This run uses the IHP SG13G2 PDK with a modified .lib file. The gates' delay, capacitance and power values were changed, so the results differ from those of the original IHP SG13G2. The other PDK files (.lef, .gds, wire RC) are unchanged.

===== config.mk =====
export PLATFORM = ihp-sg13g2
export DESIGN_NAME = mem_access_ctrl
export DESIGN_NICKNAME = d
export VERILOG_FILES = /design/src/rtl/mem_access_ctrl.sv
export SDC_FILE = /design/constraint.sdc
export NUM_CORES = 1
export LEC_CHECK = 0
export BUFFER_PORTS_ARGS = -buffer_cell sg13g2_buf_2
export CORE_UTILIZATION = 40
export DETAILED_ROUTE_END_ITERATION = 10
export LIB_FILES = /design/modified/sg13g2_stdcell_typ_1p20V_25C.lib
export PLACE_DENSITY = 0.81
export REMOVE_ABC_BUFFERS = 1
export SYNTH_ARGS = -nofsm -noshare
export SYNTH_HDL_FRONTEND = slang
export SYNTH_SLANG_ARGS = --single-unit
export TNS_END_PERCENT = 50

===== constraint.sdc =====
create_clock -name clk -period 4.3 [get_ports clk]
set_clock_uncertainty 0.15 [all_clocks]
set_input_delay 0.86 -clock clk [delete_from_list [all_inputs] [get_ports clk]]
set_output_delay 0.86 -clock clk [all_outputs]
set_load 0.01 [all_outputs]

===== src/rtl/mem_access_ctrl.sv =====
`default_nettype none
// ============================================================================
// mem_access_ctrl : arbitrates core fetch and load/store requests onto one
//                   synchronous single-port SRAM with req/ack handshakes.
// Revision        : 1.0
// ============================================================================
module mem_access_ctrl #(
  parameter int ADDR_W = 12
) (
  input  logic              clk,
  input  logic              rst,
  input  logic              fetch_req,
  input  logic [31:0]       fetch_addr,
  output logic              fetch_ack,
  output logic [31:0]       instr,
  output logic              fetch_err,
  input  logic              data_req,
  input  logic              data_we,
  input  logic [29:0]       data_addr,
  input  logic [31:0]       data_wdata,
  output logic              data_ack,
  output logic [31:0]       data_rdata,
  output logic              busy,
  output logic [ADDR_W-1:0] sram_address,
  output logic [31:0]       sram_data,
  output logic              sram_wren,
  input  logic [31:0]       sram_q
);

  typedef enum logic [1:0] {
    S_IDLE       = 2'd0,
    S_FETCH_WAIT = 2'd1,
    S_DATA_WAIT  = 2'd2
  } state_t;

  state_t            r_state;
  state_t            w_next_state;
  logic              r_we;
  logic              r_fetch_err;
  logic [31:0]       r_instr;
  logic [31:0]       r_rdata;
  logic              w_fetch_err_d;
  logic              w_aligned;
  logic [ADDR_W-1:0] w_sram_address;
  logic [31:0]       w_sram_data;
  logic              w_sram_wren;

  // Address bits above the SRAM index are intentionally dropped (wrap).
  logic w_unused_addr_bits;
  assign w_unused_addr_bits = ^{fetch_addr[31:ADDR_W+2], data_addr[29:ADDR_W]};

  assign w_aligned = (fetch_addr[1:0] == 2'b00);

  always_comb begin
    w_next_state   = r_state;
    w_sram_address = '0;
    w_sram_data    = '0;
    w_sram_wren    = 1'b0;
    w_fetch_err_d  = 1'b0;
    case (r_state)
      S_IDLE: begin
        if (data_req) begin
          w_sram_address = data_addr[ADDR_W-1:0];
          w_sram_data    = data_wdata;
          // Gate with rst so a store racing an async reset never lands.
          w_sram_wren    = data_we & ~rst;
          w_next_state   = S_DATA_WAIT;
        end else if (fetch_req) begin
          if (w_aligned) begin
            w_sram_address = fetch_addr[ADDR_W+1:2];
            w_next_state   = S_FETCH_WAIT;
          end else begin
            w_fetch_err_d  = 1'b1;
          end
        end
      end
      default: w_next_state = S_IDLE;
    endcase
  end

  always_ff @(posedge clk or posedge rst) begin
    if (rst) begin
      r_state     <= S_IDLE;
      r_we        <= 1'b0;
      r_fetch_err <= 1'b0;
      r_instr     <= '0;
      r_rdata     <= '0;
    end else begin
      r_state     <= w_next_state;
      r_fetch_err <= w_fetch_err_d;
      if (r_state == S_IDLE && data_req) begin
        r_we <= data_we;
      end
      if (r_state == S_FETCH_WAIT) begin
        r_instr <= sram_q;
      end
      if (r_state == S_DATA_WAIT && !r_we) begin
        r_rdata <= sram_q;
      end
    end
  end

  assign fetch_ack    = (r_state == S_FETCH_WAIT);
  assign data_ack     = (r_state == S_DATA_WAIT);
  assign busy         = (r_state != S_IDLE);
  assign fetch_err    = r_fetch_err;
  assign instr        = r_instr;
  assign data_rdata   = r_rdata;
  assign sram_address = w_sram_address;
  assign sram_data    = w_sram_data;
  assign sram_wren    = w_sram_wren;

endmodule
`default_nettype wire

===== ihp-sg13g2_excerpts/config.mk =====
# Excerpt of ihp-sg13g2/config.mk
# A value set with ?= is a default, which the design's own settings replace.
export DONT_USE_CELLS += \
sg13g2_lgcp_1 \
sg13g2_sighold \
sg13g2_slgcp_1 \
sg13g2_dfrbp_2
export IO_PLACER_V ?= Metal2
export IO_PLACER_H ?= Metal3
export MIN_ROUTING_LAYER    ?= Metal2
export MAX_ROUTING_LAYER    ?= Metal5

===== ihp-sg13g2_excerpts/tech.lef =====
# Excerpt of ihp-sg13g2/lef/sg13g2_tech.lef
LAYER Metal1
  TYPE ROUTING ;
  DIRECTION HORIZONTAL ;
  PITCH 0.42 ;
  WIDTH 0.16 ;
END Metal1
LAYER Metal2
  TYPE ROUTING ;
  DIRECTION VERTICAL ;
  PITCH 0.48 ;
  WIDTH 0.20 ;
END Metal2
LAYER Metal3
  TYPE ROUTING ;
  DIRECTION HORIZONTAL ;
  PITCH 0.42 ;
  WIDTH 0.20 ;
END Metal3
LAYER Metal4
  TYPE ROUTING ;
  DIRECTION VERTICAL ;
  PITCH 0.48 ;
  WIDTH 0.20 ;
END Metal4
LAYER Metal5
  TYPE ROUTING ;
  DIRECTION HORIZONTAL ;
  PITCH 0.42 ;
  WIDTH 0.20 ;
END Metal5
# Excerpt of ihp-sg13g2/lef/sg13g2_stdcell.lef
SITE CoreSite
  CLASS CORE ;
  SIZE 0.48 BY 3.78 ;
END CoreSite

===== ihp-sg13g2_excerpts/setRC.tcl =====
# Excerpt of ihp-sg13g2/setRC.tcl
# Resistance in kohm and capacitance in pF, per um of wire. Final timing uses extracted values instead.
set_layer_rc -layer Metal2 -resistance 2.53519E-03 -capacitance 1.69121E-04
set_layer_rc -layer Metal3 -resistance 1.54329E-03 -capacitance 1.82832E-04
set_layer_rc -layer Metal4 -resistance 6.31424E-04 -capacitance 1.66454E-04
set_layer_rc -layer Metal5 -resistance 6.84051E-04 -capacitance 8.57431E-05
set_wire_rc -signal -resistance 2.07259E-03 -capacitance 1.73072E-04
set_wire_rc -clock -resistance 2.48603E-03 -capacitance 1.44812E-04

===== ihp-sg13g2_excerpts/modified/cells.lib =====
/* modified .lib (not the original values) */
/* Excerpt of the modified library that the flow read. It holds, for a selection of cell families,
   the type with the most total area after synthesis of run 1. Some cells of the worst setup path
   after layout of run 1 are included. Delay tables are given for some arcs of that path, cut to the
   rows and columns near its slews and loads. Further tables are examples, with their first few
   index points only. Everything else is left out. */
/* /design/modified/sg13g2_stdcell_typ_1p20V_25C.lib (modified) */
library (sg13g2_stdcell_typ_1p20V_25C) {
  delay_model : table_lookup;
  capacitive_load_unit (1,pf);
  leakage_power_unit : "1pW";
  time_unit : "1ns";
  voltage_unit : "1V";
  input_threshold_pct_fall : 50;
  input_threshold_pct_rise : 50;
  nom_voltage : 1.2;
  output_threshold_pct_fall : 50;
  output_threshold_pct_rise : 50;
  slew_lower_threshold_pct_fall : 20;
  slew_lower_threshold_pct_rise : 20;
  slew_upper_threshold_pct_fall : 80;
  slew_upper_threshold_pct_rise : 80;
  power_lut_template (POWER_7x7ds1) {
    variable_1 : input_transition_time;
    variable_2 : total_output_net_capacitance;
  }
  lu_table_template (TIMING_DELAY_7x7ds1) {
    variable_1 : input_net_transition;
    variable_2 : total_output_net_capacitance;
  }
  power_lut_template (passive_POWER_7x1ds1) {
    variable_1 : input_transition_time;
  }
  cell (sg13g2_and2_1) {
    area : 9.072;
    cell_leakage_power : 205.039;
    pin (X) {
      direction : "output";
      function : "(A*B)";
      timing () {
        related_pin : "A";
        timing_sense : positive_unate;
        timing_type : combinational;
        cell_rise (TIMING_DELAY_7x7ds1) {
          index_1 ("0.0186, 0.0966");
          index_2 ("0.001, 0.0234, 0.039");
          values ( \
            "0.0450823, 0.0918558, 0.121574", \
            "0.0669713, 0.114407, 0.144073" \
          );
        }
      }
      internal_power () {
        related_pin : "B";
        rise_power (POWER_7x7ds1) {
          index_1 ("0.0186, 0.0966, 0.174");
          index_2 ("0.001, 0.0234, 0.039");
          values ( \
            "0.00929715, 0.00977599, 0.00977879", \
            "0.00900383, 0.00943248, 0.00954709", \
            "0.00895039, 0.00930771, 0.00934907" \
          );
        }
      }
    }
    pin (A) {
      direction : "input";
      capacitance : 0.0029748;
    }
    pin (B) {
      direction : "input";
      capacitance : 0.00296726;
    }
  }
  cell (sg13g2_buf_1) {
    area : 7.2576;
    pin (X) {
      direction : "output";
      function : "A";
      timing () {
        related_pin : "A";
        timing_sense : positive_unate;
        timing_type : combinational;
        cell_fall (TIMING_DELAY_7x7ds1) {
          index_1 ("0.0966, 0.174, 0.3294, 0.6408");
          index_2 ("0.0234, 0.039, 0.0648, 0.108");
          values ( \
            "0.123658, 0.154064, 0.204037, 0.287548", \
            "0.142214, 0.172714, 0.22282, 0.306297", \
            "0.169292, 0.19971, 0.249872, 0.333377", \
            "0.206427, 0.236875, 0.286917, 0.370131" \
          );
        }
      }
    }
    pin (A) {
      direction : "input";
      capacitance : 0.00251236;
    }
  }
  cell (sg13g2_buf_2) {
    area : 9.072;
    cell_leakage_power : 230.562;
    pin (X) {
      direction : "output";
      function : "A";
      timing () {
        related_pin : "A";
        timing_sense : positive_unate;
        timing_type : combinational;
        cell_rise (TIMING_DELAY_7x7ds1) {
          index_1 ("0.0186, 0.0966, 0.174");
          index_2 ("0.001, 0.0468");
          values ( \
            "0.0487794, 0.109796", \
            "0.0813523, 0.143309", \
            "0.102428, 0.165673" \
          );
        }
        cell_fall (TIMING_DELAY_7x7ds1) {
          index_1 ("0.0186, 0.0966");
          index_2 ("0.001, 0.0468");
          values ( \
            "0.0531115, 0.106634", \
            "0.084676, 0.13933" \
          );
        }
      }
    }
    pin (A) {
      direction : "input";
      capacitance : 0.00290738;
    }
  }
  cell (sg13g2_dfrbpq_1) {
    area : 48.9888;
    cell_leakage_power : 474.78;
    pin (Q) {
      direction : "output";
      function : "IQ";
      timing () {
        related_pin : "CLK";
        timing_sense : non_unate;
        timing_type : rising_edge;
        cell_rise (TIMING_DELAY_7x7ds1) {
          index_1 ("0.0186, 0.0966");
          index_2 ("0.001, 0.0234");
          values ( \
            "0.0984766, 0.13958", \
            "0.122146, 0.163612" \
          );
        }
      }
    }
    pin (CLK) {
      direction : "input";
      capacitance : 0.00324053;
      internal_power () {
        rise_power (passive_POWER_7x1ds1) {
          index_1 ("0.0186, 0.0966, 0.174");
          values ( \
            "0.00839557, 0.00810198, 0.00812204" \
          );
        }
      }
    }
    pin (D) {
      direction : "input";
      capacitance : 0.00166096;
    }
    pin (RESET_B) {
      direction : "input";
      capacitance : 0.00595139;
    }
    ff (IQ,IQN) {
      clear : "RESET_B'";
      clocked_on : "CLK";
      next_state : "D";
    }
  }
  cell (sg13g2_inv_1) {
    area : 5.4432;
    cell_leakage_power : 69.3035;
    pin (Y) {
      direction : "output";
      function : "!(A)";
      timing () {
        related_pin : "A";
        timing_sense : negative_unate;
        timing_type : combinational;
        cell_rise (TIMING_DELAY_7x7ds1) {
          index_1 ("0.0186, 0.0966");
          index_2 ("0.001, 0.0234");
          values ( \
            "0.0125445, 0.0517871", \
            "0.0242984, 0.0777012" \
          );
        }
      }
    }
    pin (A) {
      direction : "input";
      capacitance : 0.00355564;
    }
  }
  cell (sg13g2_mux2_1) {
    area : 18.144;
    cell_leakage_power : 238.949;
    pin (X) {
      direction : "output";
      function : "(!S*A0)+(S*A1)";
      timing () {
        related_pin : "A0";
        timing_sense : positive_unate;
        timing_type : combinational;
        cell_rise (TIMING_DELAY_7x7ds1) {
          index_1 ("0.0186, 0.0966, 0.174");
          index_2 ("0.001, 0.0234, 0.039");
          values ( \
            "0.0521009, 0.0986729, 0.127947", \
            "0.0755211, 0.122313, 0.15165", \
            "0.0914583, 0.138839, 0.16827" \
          );
        }
      }
      internal_power () {
        related_pin : "S";
        rise_power (POWER_7x7ds1) {
          index_1 ("0.0186, 0.0966");
          index_2 ("0.001, 0.0234, 0.039");
          values ( \
            "0.00653527, 0.00680931, 0.00682911", \
            "0.00646951, 0.00672965, 0.00677169" \
          );
        }
      }
    }
    pin (A0) {
      direction : "input";
      capacitance : 0.00369813;
    }
    pin (A1) {
      direction : "input";
      capacitance : 0.00383653;
    }
    pin (S) {
      direction : "input";
      capacitance : 0.00671691;
    }
  }
  cell (sg13g2_nand3_1) {
    area : 9.072;
    cell_leakage_power : 143.855;
    pin (Y) {
      direction : "output";
      function : "!(A*B*C)";
    }
    pin (A) {
      direction : "input";
      capacitance : 0.00311015;
    }
    pin (B) {
      direction : "input";
      capacitance : 0.00325025;
    }
    pin (C) {
      direction : "input";
      capacitance : 0.0032175;
    }
  }
  cell (sg13g2_nand4_1) {
    area : 10.8864;
    pin (Y) {
      direction : "output";
      function : "!(A*B*C*D)";
      timing () {
        related_pin : "D";
        timing_sense : negative_unate;
        timing_type : combinational;
        cell_fall (TIMING_DELAY_7x7ds1) {
          index_1 ("0.0186, 0.0966");
          index_2 ("0.001, 0.0234, 0.039, 0.0648");
          values ( \
            "0.0472851, 0.148707, 0.21856, 0.333749", \
            "0.0620126, 0.165291, 0.23535, 0.351004" \
          );
        }
      }
    }
    pin (A) {
      direction : "input";
      capacitance : 0.00310071;
    }
    pin (B) {
      direction : "input";
      capacitance : 0.00325117;
    }
    pin (C) {
      direction : "input";
      capacitance : 0.0032714;
    }
    pin (D) {
      direction : "input";
      capacitance : 0.00323929;
    }
  }
  cell (sg13g2_nor2_1) {
    area : 7.2576;
    pin (Y) {
      direction : "output";
      function : "!(A+B)";
      timing () {
        related_pin : "A";
        timing_sense : negative_unate;
        timing_type : combinational;
        cell_rise (TIMING_DELAY_7x7ds1) {
          index_1 ("0.0186, 0.0966, 0.174");
          index_2 ("0.001, 0.0234, 0.039");
          values ( \
            "0.0331388, 0.136604, 0.20753", \
            "0.0518324, 0.161192, 0.232356", \
            "0.0619897, 0.182645, 0.254717" \
          );
        }
      }
    }
    pin (A) {
      direction : "input";
      capacitance : 0.00389207;
    }
    pin (B) {
      direction : "input";
      capacitance : 0.0037364;
    }
  }
  cell (sg13g2_nor2b_2) {
    area : 12.7008;
    cell_leakage_power : 278.169;
    pin (Y) {
      direction : "output";
      function : "!(A+!B_N)";
    }
    pin (A) {
      direction : "input";
      capacitance : 0.00725971;
    }
    pin (B_N) {
      direction : "input";
      capacitance : 0.003431;
    }
  }
  cell (sg13g2_o21ai_1) {
    area : 9.072;
    cell_leakage_power : 129.173;
    pin (Y) {
      direction : "output";
      function : "!((A1+A2)*B1)";
      timing () {
        related_pin : "A2";
        timing_sense : negative_unate;
        timing_type : combinational;
        cell_rise (TIMING_DELAY_7x7ds1) {
          index_1 ("0.0966, 0.174, 0.3294");
          index_2 ("0.001, 0.0234");
          values ( \
            "0.0738338, 0.211673", \
            "0.0911753, 0.240908", \
            "0.116194, 0.295253" \
          );
        }
      }
    }
    pin (A1) {
      direction : "input";
      capacitance : 0.00505732;
    }
    pin (A2) {
      direction : "input";
      capacitance : 0.0050109;
    }
    pin (B1) {
      direction : "input";
      capacitance : 0.00481445;
    }
  }
}

Results with the modified .lib:
======== Cells and area after synthesis of run 1, for the excerpt's cell types ========
cells by type
  library cell     number  area of all instances (µm²)
  dfrbpq_1         68      3331.2
  mux2_1           65      1179.4
  and2_1           33      299.4
  nand3_1          12      108.9
  o21ai_1          12      108.9
  inv_1            18      98.0
  buf_2            8       72.6
  nor2b_2          2       25.4
  buf_1            2       14.5
  nand4_1          1       10.9
  nor2_1           1       7.3
  other types (6)  8       128.8
  total            230     5385.1

======== Worst setup path after layout of run 1, arc by arc ========
Extracted parasitics: loads include the wires, and delays are computed at the effective capacitance, not at the whole load.
launch
  kind .................................... input -> output
  arrival at the input port ............... 0.8600 ns
arc by arc
  library cell  timing arc  edges         wire delay to the input (ns)  input slew (ns)  output load (pF)  arc delay (ns)
  buf_2         A -> X      fall -> fall  0.0001                        0.0001           0.0053            0.0506
  nor2_1        A -> Y      fall -> rise  0.0000                        0.0182           0.0102            0.0754
  nand4_1       D -> Y      rise -> fall  0.0001                        0.0776           0.0353            0.2145
  buf_1         A -> X      fall -> fall  0.0005                        0.2313           0.0461            0.1960
  o21ai_1       A2 -> Y     fall -> rise  0.0008                        0.1292           0.0056            0.1103
  buf_2         A -> X      rise -> rise  0.0000                        0.0868           0.0144            0.0952
at the end point
  data arrival time ....................... 1.6038 ns
  data required time ...................... 3.2900 ns
  path slack .............................. 1.6862 ns

Results with the modified .lib:
==> impl_results.md, run 1 <==
- Antenna violations before repair: 0
- Synth Cell Area: about 5400 µm²
- Hold EP: data_rdata[25]
- FILL cells: between 600 and 700
- Final wirelength: 14550 µm
- Synth top area share: 0.6186
- Die width: approximately 150 µm
- Fmax: about 380 MHz
- Crit Path Category: in -> out
- I/O pin total: 244
- DIE AREA: between 20000 and 25000 µm²
- Warnings, synthesis: 1
- Grt ovf: 0
- Hold path depth: 1
- ANT nets after route: 0
- Vias: 2524
- Peak supply drop: between 3 and 4 mV
- Reg2reg end: data_rdata[22]
- Violated checks: max-fanout violations
- Crit path time final: ~2.6 ns
- Initial DRC Count: 104
- DIE HEIGHT: approximately 150 µm
- Post-synth cell types: 17
- First-pass GRT wire length: 20910 µm
- Clock sinks: 68
- Placeable Area: ~13000 µm²
- Dominant synthesized flop cell: dfrbpq_1
- Maximum clock path buffer count: 2
- CP max-delay cell: nand4_1
- WL per Instance: 30.45 µm
- Synth top area cells: dfrbpq_1, mux2_1, and2_1, nand3_1, o21ai_1
- Sequential fraction of the synthesis area: 0.6186
- Initial Util: 0.4105
- CTS buffer count: 17
- Final setup fails: 0
- Crit share post-route: 0.6079
- Gate Count Post-Synth: 230
- Cell with the most instances after synthesis: dfrbpq_1
- CP cell instances: buf_2 > nor2_1 > nand4_1 > buf_1 > o21ai_1 > buf_2
- R2r worst-path depth: 5
- Synth-to-Final Area Change: 43.67%
- Tapcells: 0
- DR pass1 iterations: 4
- Max-slew violation count: 0
- Slew Limit Headroom: 0.8964
- # DRC: 0
- Max Cap Violations: 0
- # nets final: roughly 600
- Yosys reg bits: 68
- Max-fanout violation count: 1
- WP data arrival: 1.60 ns
- Post-synth top area cell: dfrbpq_1
- R2r setup slk: around 3.1 ns
- List of most frequent post-synthesis cells: dfrbpq_1, mux2_1, and2_1
- CP most frequent cell: buf_2
- Reg clk slew, reported paths: roughly 0.030 ns
- Ant. Diodes: 0
- Setup_tns: 0 ns
- Rows: 30
- Via count of the first global-routing pass: around 2800
- Worst hold path startpoint: data_rdata[25]
- CP Max Fanout: 8
- Status: complete, but fails checks
- Worst-margin pin slew: ~0.26 ns
- GRT Total Usage: 0.08563
- Worst setup EP type: output pin
- Multi-input logic area: between 1500 and 2000 µm²
- Fin. Hold Viols: 0
- CTS tree: built
- Gpl congestion: between 0.6 and 0.7
- Post-cts sizing count: 0
- CTS H-Tree Depth: 4
- IO Port Bufs: 207
- Lkg Pwr: roughly 470 nW
- HPWL after DPL: 12090 µm
- CP required: 3.29 ns
- Tightest Hold Check Type: reg -> reg
- Post-route setup slack: between 1.5 and 2 ns
- Layout cell share with drive strength beyond 1: 0.4749
- Worst path max stage delay: approximately 0.21 ns
- Root buffer cell: buf_4
- Hold-fix buffers, CTS: 0
- Register area: ~3300 µm²
- RSZ-0062 raised after global routing: no
- Later-pin clock latency in the skew report: 0.29 ns
- Post-CTS Setup Repair Bufs: 0
- Power per cell area: around 240 nW/µm²
- Syn avg cell area: approximately 23 µm²
- Largest net degree at the start of global routing: 17
- Worst slack, placed: 1.695 ns
- Nature of the critical path startpoint: input pin
- R2R Path Start: r_state[1]
- Vias per cell: around 5.3
state kept, by name, summed over array words and instances (netlist names):
register	flops
data_rdata	32
fetch_err	1
r_we	1
r_state	2
instr	32
area by class of cell:
class                           count  share of cell area
Clock buffer                       17             0.05066
Multi-Input combinational cell    130              0.2305
Inverter                           18             0.01266
Sequential cell                    68              0.4306
Clock inverter                     12            0.008443
Timing Repair Buffer              233              0.2671
critical path, delay by kind of cell:
kind	cells	cell delay (ns)
AOI/OAI and AO/OA	1	0.11
and+or+nand+nor	2	0.29
buffers and inverters	3	0.35
cells by family after synthesis:
logic type | count (synthesis) | share of synthesized area
AND/OR/NAND/NOR | 53 | 0.09198
flip-flops | 68 | 0.6186
buffers and inverters | 32 | 0.05020
AO/OA/AOI/OAI | 12 | 0.02022
multiplexers | 65 | 0.2190
power breakdown:
part	internal, mW	switching (mW)
combinational	0.233	0.174
clock	0.363	0.198
sequential	0.823	0.0698
stage by stage:
step	cell area (µm²)	std cells	util	hold slack [ns]	power, mW
floorplan	5213	216	-	0.04908	1.037
global placement	7279	449	0.5549	0.04631	1.295
detailed placement	7279	449	0.5549	0.04692	1.309
CTS	7737	478	0.5898	0.05244	1.879
global route	7737	478	0.5898	0.05558	1.945
finish	7737	478	0.5898	0.05075	1.862
how the worst max path moves through the flow:
stage / start / end / slack (ns) / cells past startpoint
6_report: fetch_addr[0] / sram_address[4] / 1.69 / 6
5_1_grt: fetch_addr[0] / sram_address[0] / 1.62 / 6
4_1_cts: fetch_addr[0] / sram_address[2] / 1.69 / 6
3_3_place_gp: fetch_addr[0] / sram_address[0] / 1.70 / 6
3_5_place_dp: fetch_addr[0] / sram_address[2] / 1.69 / 6
2_1_floorplan: rst / sram_wren / 1.52 / 2
routing by layer:
metal	global-route usage	vias to the layer above	wire length, µm
Metal4	0	0	252
Metal1	-	1319	-
Metal2	0.1915	1169	6640
Metal3	0.1545	36	7661
Metal5	0	-	0
layout by cell type (no fill, tap or decap), drive strengths merged:
cell type	n
buf	250
dfrbpq	68
mux2	65
and2	33
inv	30
nand3	12
o21ai	12
nor2b	2
nor2	2
nand2b	1
nand4	1
and3	1
nor4	1
(Power assumes the default switching activity.)
==> run 2: changes to the inputs <==
--- a/config.mk
+++ b/config.mk
@@ -5,6 +5,7 @@
 export SDC_FILE = /design/constraint.sdc
 export NUM_CORES = 1
 export LEC_CHECK = 0
+export ABC_AREA = 1
 export BUFFER_PORTS_ARGS = -buffer_cell sg13g2_buf_2
 export CORE_UTILIZATION = 40
 export DETAILED_ROUTE_END_ITERATION = 10
==> constraint.sdc (replaced) <==
create_clock -name clk -period 2.3 [get_ports clk]
set_clock_uncertainty 0.15 [all_clocks]
set_input_delay 0.46 -clock clk [delete_from_list [all_inputs] [get_ports clk]]
set_output_delay 0.46 -clock clk [all_outputs]
set_load 0.01 [all_outputs]
Results with the modified .lib:
==> run 2 against run 1 <==
Effect of this change:
- the flow still finishes with violations (max-fanout violations)
- power rose by 87%
- global-route usage is essentially flat
- worst hold slack got worse by 0.028 ns
- largest cell class unchanged
- clock power rose by 87%
- largest power group unchanged
- critical path depth up 3
- final cell count grew 39%
- highest routed layer unchanged
==> impl_results.md, run 2 <==
- Status: complete, but fails checks
- Violated checks: max-fanout violations
- Vias: around 3200
- Critical path depth: 9
- Syn avg cell area: between 15 and 20 µm²
- GRT Total Usage: 0.08514
- DIE HEIGHT: between 150 and 200 µm
- List of most frequent post-synthesis cells: nand2_1, inv_1, dfrbpq_1
- Gpl congestion: between 0.6 and 0.7
- DP Cell Count: about 640
- Fmax: 579.8 MHz
- Worst path max stage delay: 0.12 ns
- First-pass GRT wire length: approximately 24000 µm
- CTS buffer count: 17
- Lkg Pwr: 564.0 nW
- DIE AREA: approximately 25000 µm²
- Post-Layout Cell Count: 665
- Post-synth top area cell: dfrbpq_1
- Grt ovf: 0
- Crit path time final: 1.725 ns
- DR pass1 iterations: 4
- Hold path depth: 2
- Max-slew violation count: 0
- Slew Limit Headroom: 0.9092
- Later-pin clock latency in the skew report: around 0.29 ns
- CP required: approximately 1.7 ns
- CP delay by family, top: buffers and inverters
- Vias per cell: 4.848
- R2R Path Start: r_state[1]
- Clock sinks: between 60 and 70
- Synth top area share: 0.5419
- Cell with the most instances after synthesis: nand2_1
- CTS tree: built
- Antenna violations before repair: 0
- Initial DRC Count: around 170
- RSZ-0062 raised after global routing: no
- Synth-to-Final Area Change: 35.60%
- Hold-fix buffers, CTS: 0
- IO Port Bufs: around 210
- Tapcells: 0
- Tightest Hold Check Type: reg -> reg
- Sequential fraction of the synthesis area: 0.5419
- CP max-delay cell: buf_1
- Placeable Area: around 15000 µm²
- CP Max Fanout: 7
- Ant. Diodes: 0
- Dominant synthesized flop cell: dfrbpq_1
- WP data arrival: roughly 1.1 ns
- Worst hold path startpoint: data_rdata[5]
- CTS H-Tree Depth: 4
- Setup_tns: 0 ns
- Maximum clock path buffer count: 2
- Post-route setup slack: between 0.5 and 0.6 ns
- Max Cap Violations: 0
- Metal3 Wirelength: around 8300 µm
- Rows: 32
- FILL cells: a little over 800
- CP cell instances: buf_2 > nand3_1 > inv_4 > buf_1 > buf_1 > buf_1 > nand2_1 > inv_1 > buf_2
- Max-fanout violation count: 1
- HPWL after DPL: 13410 µm
- Post-cts sizing count: 0
- I/O pin total: 244
- ANT nets after route: 0
- Peak supply drop: roughly 9 mV
- Crit Path Category: in -> out
- Commonest non-fill, non-tap cell in the layout: buf_2
- Die width: 159.0 µm
- Most frequent cells in the layout: buf_2, nand2_1, inv_1, dfrbpq_1, buf_1
- Warnings, synthesis: 1
- Post-synth cell types: 15
- Worst-margin pin slew: roughly 0.23 ns
- Worst setup EP type: output pin
- Synth Cell Area: between 6000 and 7000 µm²
- # DRC: 0
- Largest net degree at the start of global routing: 17
- Yosys reg bits: approximately 70
- Via count of the first global-routing pass: ~3400
- Wire length on Metal4: 225 µm
- Fin. Hold Viols: 0
- Gate Count Post-Synth: 407
- Root buffer cell: buf_4
- Critical path buffer and inverter count: 7
- Final setup fails: 0
- R2r worst-path depth: 7
- Critical Path Start: data_req
- Nature of the critical path startpoint: input pin
- # nets final: between 700 and 800
- Post-CTS Setup Repair Bufs: 0
- Final wirelength: between 15000 and 20000 µm
- CP most frequent cell: buf_1
- Worst slack, placed: 0.5815 ns
- Synth top area cells: dfrbpq_1, nand2_1, inv_1, buf_8, o21ai_1
- Initial Util: 0.4120
- Power per cell area: ~420 nW/µm²
- Wire length on Metal2: between 7000 and 8000 µm
- Layout cell share with drive strength beyond 1: 0.3759
- WL per Instance: roughly 24 µm
- Crit share post-route: 0.7498
- Reg clk slew, reported paths: ~0.030 ns
==> run 2: changes by cell type after synthesis, sizes merged, moves of 2 or more <==
| cell | before | now |
|---|---|---|
| buf | 14 | 19 |
| nor2b | 2 | 0 |
| and2 | 33 | 0 |
| nand3 | 12 | 15 |
| inv | 18 | 78 |
| mux2 | 65 | 0 |
| nand2 | 0 | 191 |
| o21ai | 12 | 32 |
==> run 2: area by class of cell <==
| type | count | area (µm²) | share of cell area |
|---|---|---|---|
| flip-flops and latches | 68 | 3331 | 0.3997 |
| repair buffers | 248 | 2175 | 0.2610 |
| inverters | 78 | 451.8 | 0.05420 |
| clock inverters | 12 | 65.32 | 0.007836 |
| clock buffers | 17 | 391.9 | 0.04702 |
| multi-input cells | 242 | 1920 | 0.2303 |
==> run 2: final timing paths <==
check                                 to  slack (ns)
setup / recovery            sram_data[6]        0.58
hold / removal             data_rdata[5]        0.02
setup reg to reg               instr[28]        1.33
hold reg to reg            data_rdata[5]        0.02
max in group asynchronous      instr[24]        1.30
min in group asynchronous      instr[28]        0.38
==> run 2: kinds of logic after synthesis <==
logic type | after synthesis | synth area share
buf+inv | 97 | 0.1458
flops | 68 | 0.5419
simple gates | 210 | 0.2651
compound gates | 32 | 0.04723
==> run 2: stage by stage <==
step           instance area, µm²  power [mW]  hold WS, ns  utilization
6_report                     8335       3.474      0.02263       0.5586
5_1_grt                      8335       3.659      0.03180       0.5586
4_1_cts                      8335       3.517      0.02434       0.5586
2_1_floorplan                5703       1.934      0.01292            -
3_5_place_dp                 7878       2.440      0.01809       0.5280
3_3_place_gp                 7878       2.407      0.01786       0.5280
==> run 2: tightest hold or removal path, stage by stage, from the launching register on <==
cell and delay, ns:
dfrbpq_1 0.11, nand2_1 0.02, nand2_1 0.02
==> run 2: metal layers <==
layer | vias up | part of all wire | GRT usage
Metal1 | 1758 | - | -
Metal2 | 1410 | 0.46 | 0.1890
Metal3 | 56 | 0.52 | 0.1548
Metal4 | 0 | 0.014 | 0
Metal5 | - | 0 | 0
==> run 2: where the power goes <==
part	internal, mW	total, mW	switching [mW]
Combinational	0.398	0.794	0.396
Clock	0.679	1.05	0.374
Sequential	1.52	1.63	0.110
==> run 3: changes to the inputs <==
--- a/config.mk
+++ b/config.mk
@@ -10,7 +10,7 @@
 export CORE_UTILIZATION = 40
 export DETAILED_ROUTE_END_ITERATION = 10
 export LIB_FILES = /design/modified/sg13g2_stdcell_typ_1p20V_25C.lib
-export PLACE_DENSITY = 0.81
+export PLACE_DENSITY = 0.78
 export REMOVE_ABC_BUFFERS = 1
 export SYNTH_ARGS = -nofsm -noshare
 export SYNTH_HDL_FRONTEND = slang
==> constraint.sdc (replaced) <==
create_clock -name clk -period 1.76 [get_ports clk]
set_clock_uncertainty 0.15 [all_clocks]
set_input_delay 0.352 -clock clk [delete_from_list [all_inputs] [get_ports clk]]
set_output_delay 0.352 -clock clk [all_outputs]
set_load 0.01 [all_outputs]
Results with the modified .lib:
==> run 3 against run 2 <==
Effect of this change:
- the run still ends with max-fanout violations unresolved
- sequential power rose by 30%
- clock power rose by 32%
- first-iteration DRC count fell by 1.7%
- combinational power rose by 31%
- sequential share of layout area fell by 0.34 points
- core utilization rose by 0.47 points
- via count rose by 0.47%
- sequential cell count did not move
- highest routed layer unchanged
- non-clock buffer count rose by 1
- critical endpoint is now sram_address[7]
- global-route usage fell by 0.081 points
- worst hold slack got worse by 0.0017 ns
==> impl_results.md, run 3 (synthesized netlist as in run 2, its figures left out) <==
- Peak supply drop: around 13 mV
- Worst setup EP type: output pin
- DR pass1 iterations: 4
- Clock sinks: 68
- WP data arrival: 0.98 ns
- Grt ovf: 0
- Crit share post-route: 0.8392
- Violated checks: max-fanout violations
- R2r worst-path depth: 9
- Die width: approximately 160 µm
- Status: complete, but fails checks
- # nets final: between 700 and 800
- Wire length on Metal4: between 300 and 400 µm
- Initial Util: 0.4120
- # DRC: 0
- Initial DRC Count: 170
- Ant. Diodes: 0
- GRT Total Usage: 0.08433
- DIE AREA: around 25000 µm²
- Tapcells: 0
- DIE HEIGHT: between 150 and 200 µm
- Largest net degree at the start of global routing: 17
- Via count of the first global-routing pass: around 3400
- Max Cap Violations: 0
- Metal3 Wirelength: about 8300 µm
- CTS tree: built
- Crit Path Category: reg -> out
- Hold EP: data_rdata[14]
- CP required: 1.26 ns
- Overall power: roughly 4.6 mW
- Worst hold path startpoint: sram_q[14]
- WL per Instance: ~24 µm
- CP Max Fanout: 8
- FILL cells: 827
- Reg2reg end: data_rdata[3]
- Wire length on Metal2: between 7000 and 8000 µm
- Max-slew violation count: 0
- Final setup fails: 0
- Post-route cell area: approximately 8400 µm²
- IO Port Bufs: 207
- Setup_tns: 0 ns
- ANT nets after route: 0
- RSZ-0062 raised after global routing: no
- Reg clk slew, reported paths: 0.03 ns
- HPWL after DPL: 13170 µm
- Fin. Hold Viols: 0
- Gpl congestion: 0.6287
- Placeable Area: about 15000 µm²
- Root buffer cell: buf_4
- Rows: 32
- Power per cell area: about 540 nW/µm²
- CTS buffer count: 17
- Maximum clock path buffer count: 2
- CTS H-Tree Depth: 4
- Lkg Pwr: ~560 nW
- Worst-margin pin slew: 0.2156 ns
- Layout cell share with drive strength beyond 1: 0.3904
- Final wirelength: about 16000 µm
- R2r setup slk: 0.74 ns
- Crit path time final: approximately 1.5 ns
- First-pass GRT wire length: approximately 24000 µm
- Vias: ~3200
- Tightest Hold Check Type: in -> reg
- Max-fanout violation count: 1
- Post-cts sizing count: 0
- Synth-to-Final Area Change: 36.75%
- Fmax: roughly 680 MHz
- Commonest non-fill, non-tap cell in the layout: buf_2
- Hold path depth: 3
- R2R Path Start: r_state[0]
- Slew Limit Headroom: 0.9140
- Vias per cell: between 4 and 5
- Placed Area: 7867 µm²
- Antenna violations before repair: 0
- I/O pin total: around 240
- Nature of the critical path startpoint: flip-flop
- Most frequent cells in the layout: buf_2, nand2_1, inv_1, dfrbpq_1, o21ai_1
- Later-pin clock latency in the skew report: approximately 0.29 ns
[run 3: cell types whose count changed in the layout (fill, tap and decap cells not counted)]
cell           change
dlygate4sd3_1      +5
buf_1             -14
buf_2             +10
[run 3: power by group]
| part | internal (mW) | switching, mW | total (mW) |
|---|---|---|---|
| combinational | 0.529 | 0.513 | 1.04 |
| clock | 0.889 | 0.505 | 1.39 |
| sequential | 1.98 | 0.140 | 2.12 |
| total | 3.40 | 1.16 | 4.56 |
[run 3: repair_timing]
action | CTS | global route
setup endpoints to repair | 0 | 0
hold buffers | 0 | 5
hold endpoints to repair | 0 | 5
setup buffers | 0 | 0
[run 3: worst max-delay path by stage]
stage / from / end / slack [ns]
floorplan: rst / data_rdata[0] / 0.34
global placement: data_req / sram_data[30] / 0.35
detailed placement: data_req / sram_address[7] / 0.33
CTS: r_state[0] / sram_address[7] / 0.28
global route: r_state[0] / sram_data[30] / 0.20
finish: r_state[0] / sram_address[7] / 0.28
[run 3: layout make-up]
cell class                 count  area [µm²]  area share
clock inverter                12       65.32    0.007770
sequential                    68        3331      0.3963
timing repair buffer         249        2246      0.2672
clock buffer                  17       391.9     0.04662
multi-input combinational    242        1920      0.2284
inverter                      78       451.8     0.05374
[run 3: through the flow]
step	hold slack, ns	cells	util	worst slack [ns]
6_report	0.02098	666	0.5634	0.2829
5_1_grt	0.0004919	666	0.5634	0.2019
4_1_cts	0.007671	661	0.5579	0.2806
3_5_place_dp	0.01909	632	0.5272	0.3311
3_3_place_gp	0.01774	632	0.5272	0.3534
2_1_floorplan	0.01292	388	-	0.3402
[run 3: worst max-delay path, stage by stage, from the launching register on]
cell and delay (ns):
dfrbpq_1 0.13, inv_4 0.02, nand3_1 0.09, inv_4 0.04
buf_2 0.10, buf_1 0.15, nand2_1 0.05, nand2_1 0.02
buf_2 0.07
[run 3: layer usage]
layer,global-route usage,part of all wire,up-vias
Metal2,0.1885,0.45,1427
Metal3,0.1524,0.52,58
Metal5,0,0,-
Metal4,0,0.023,0
Metal1,-,-,1754
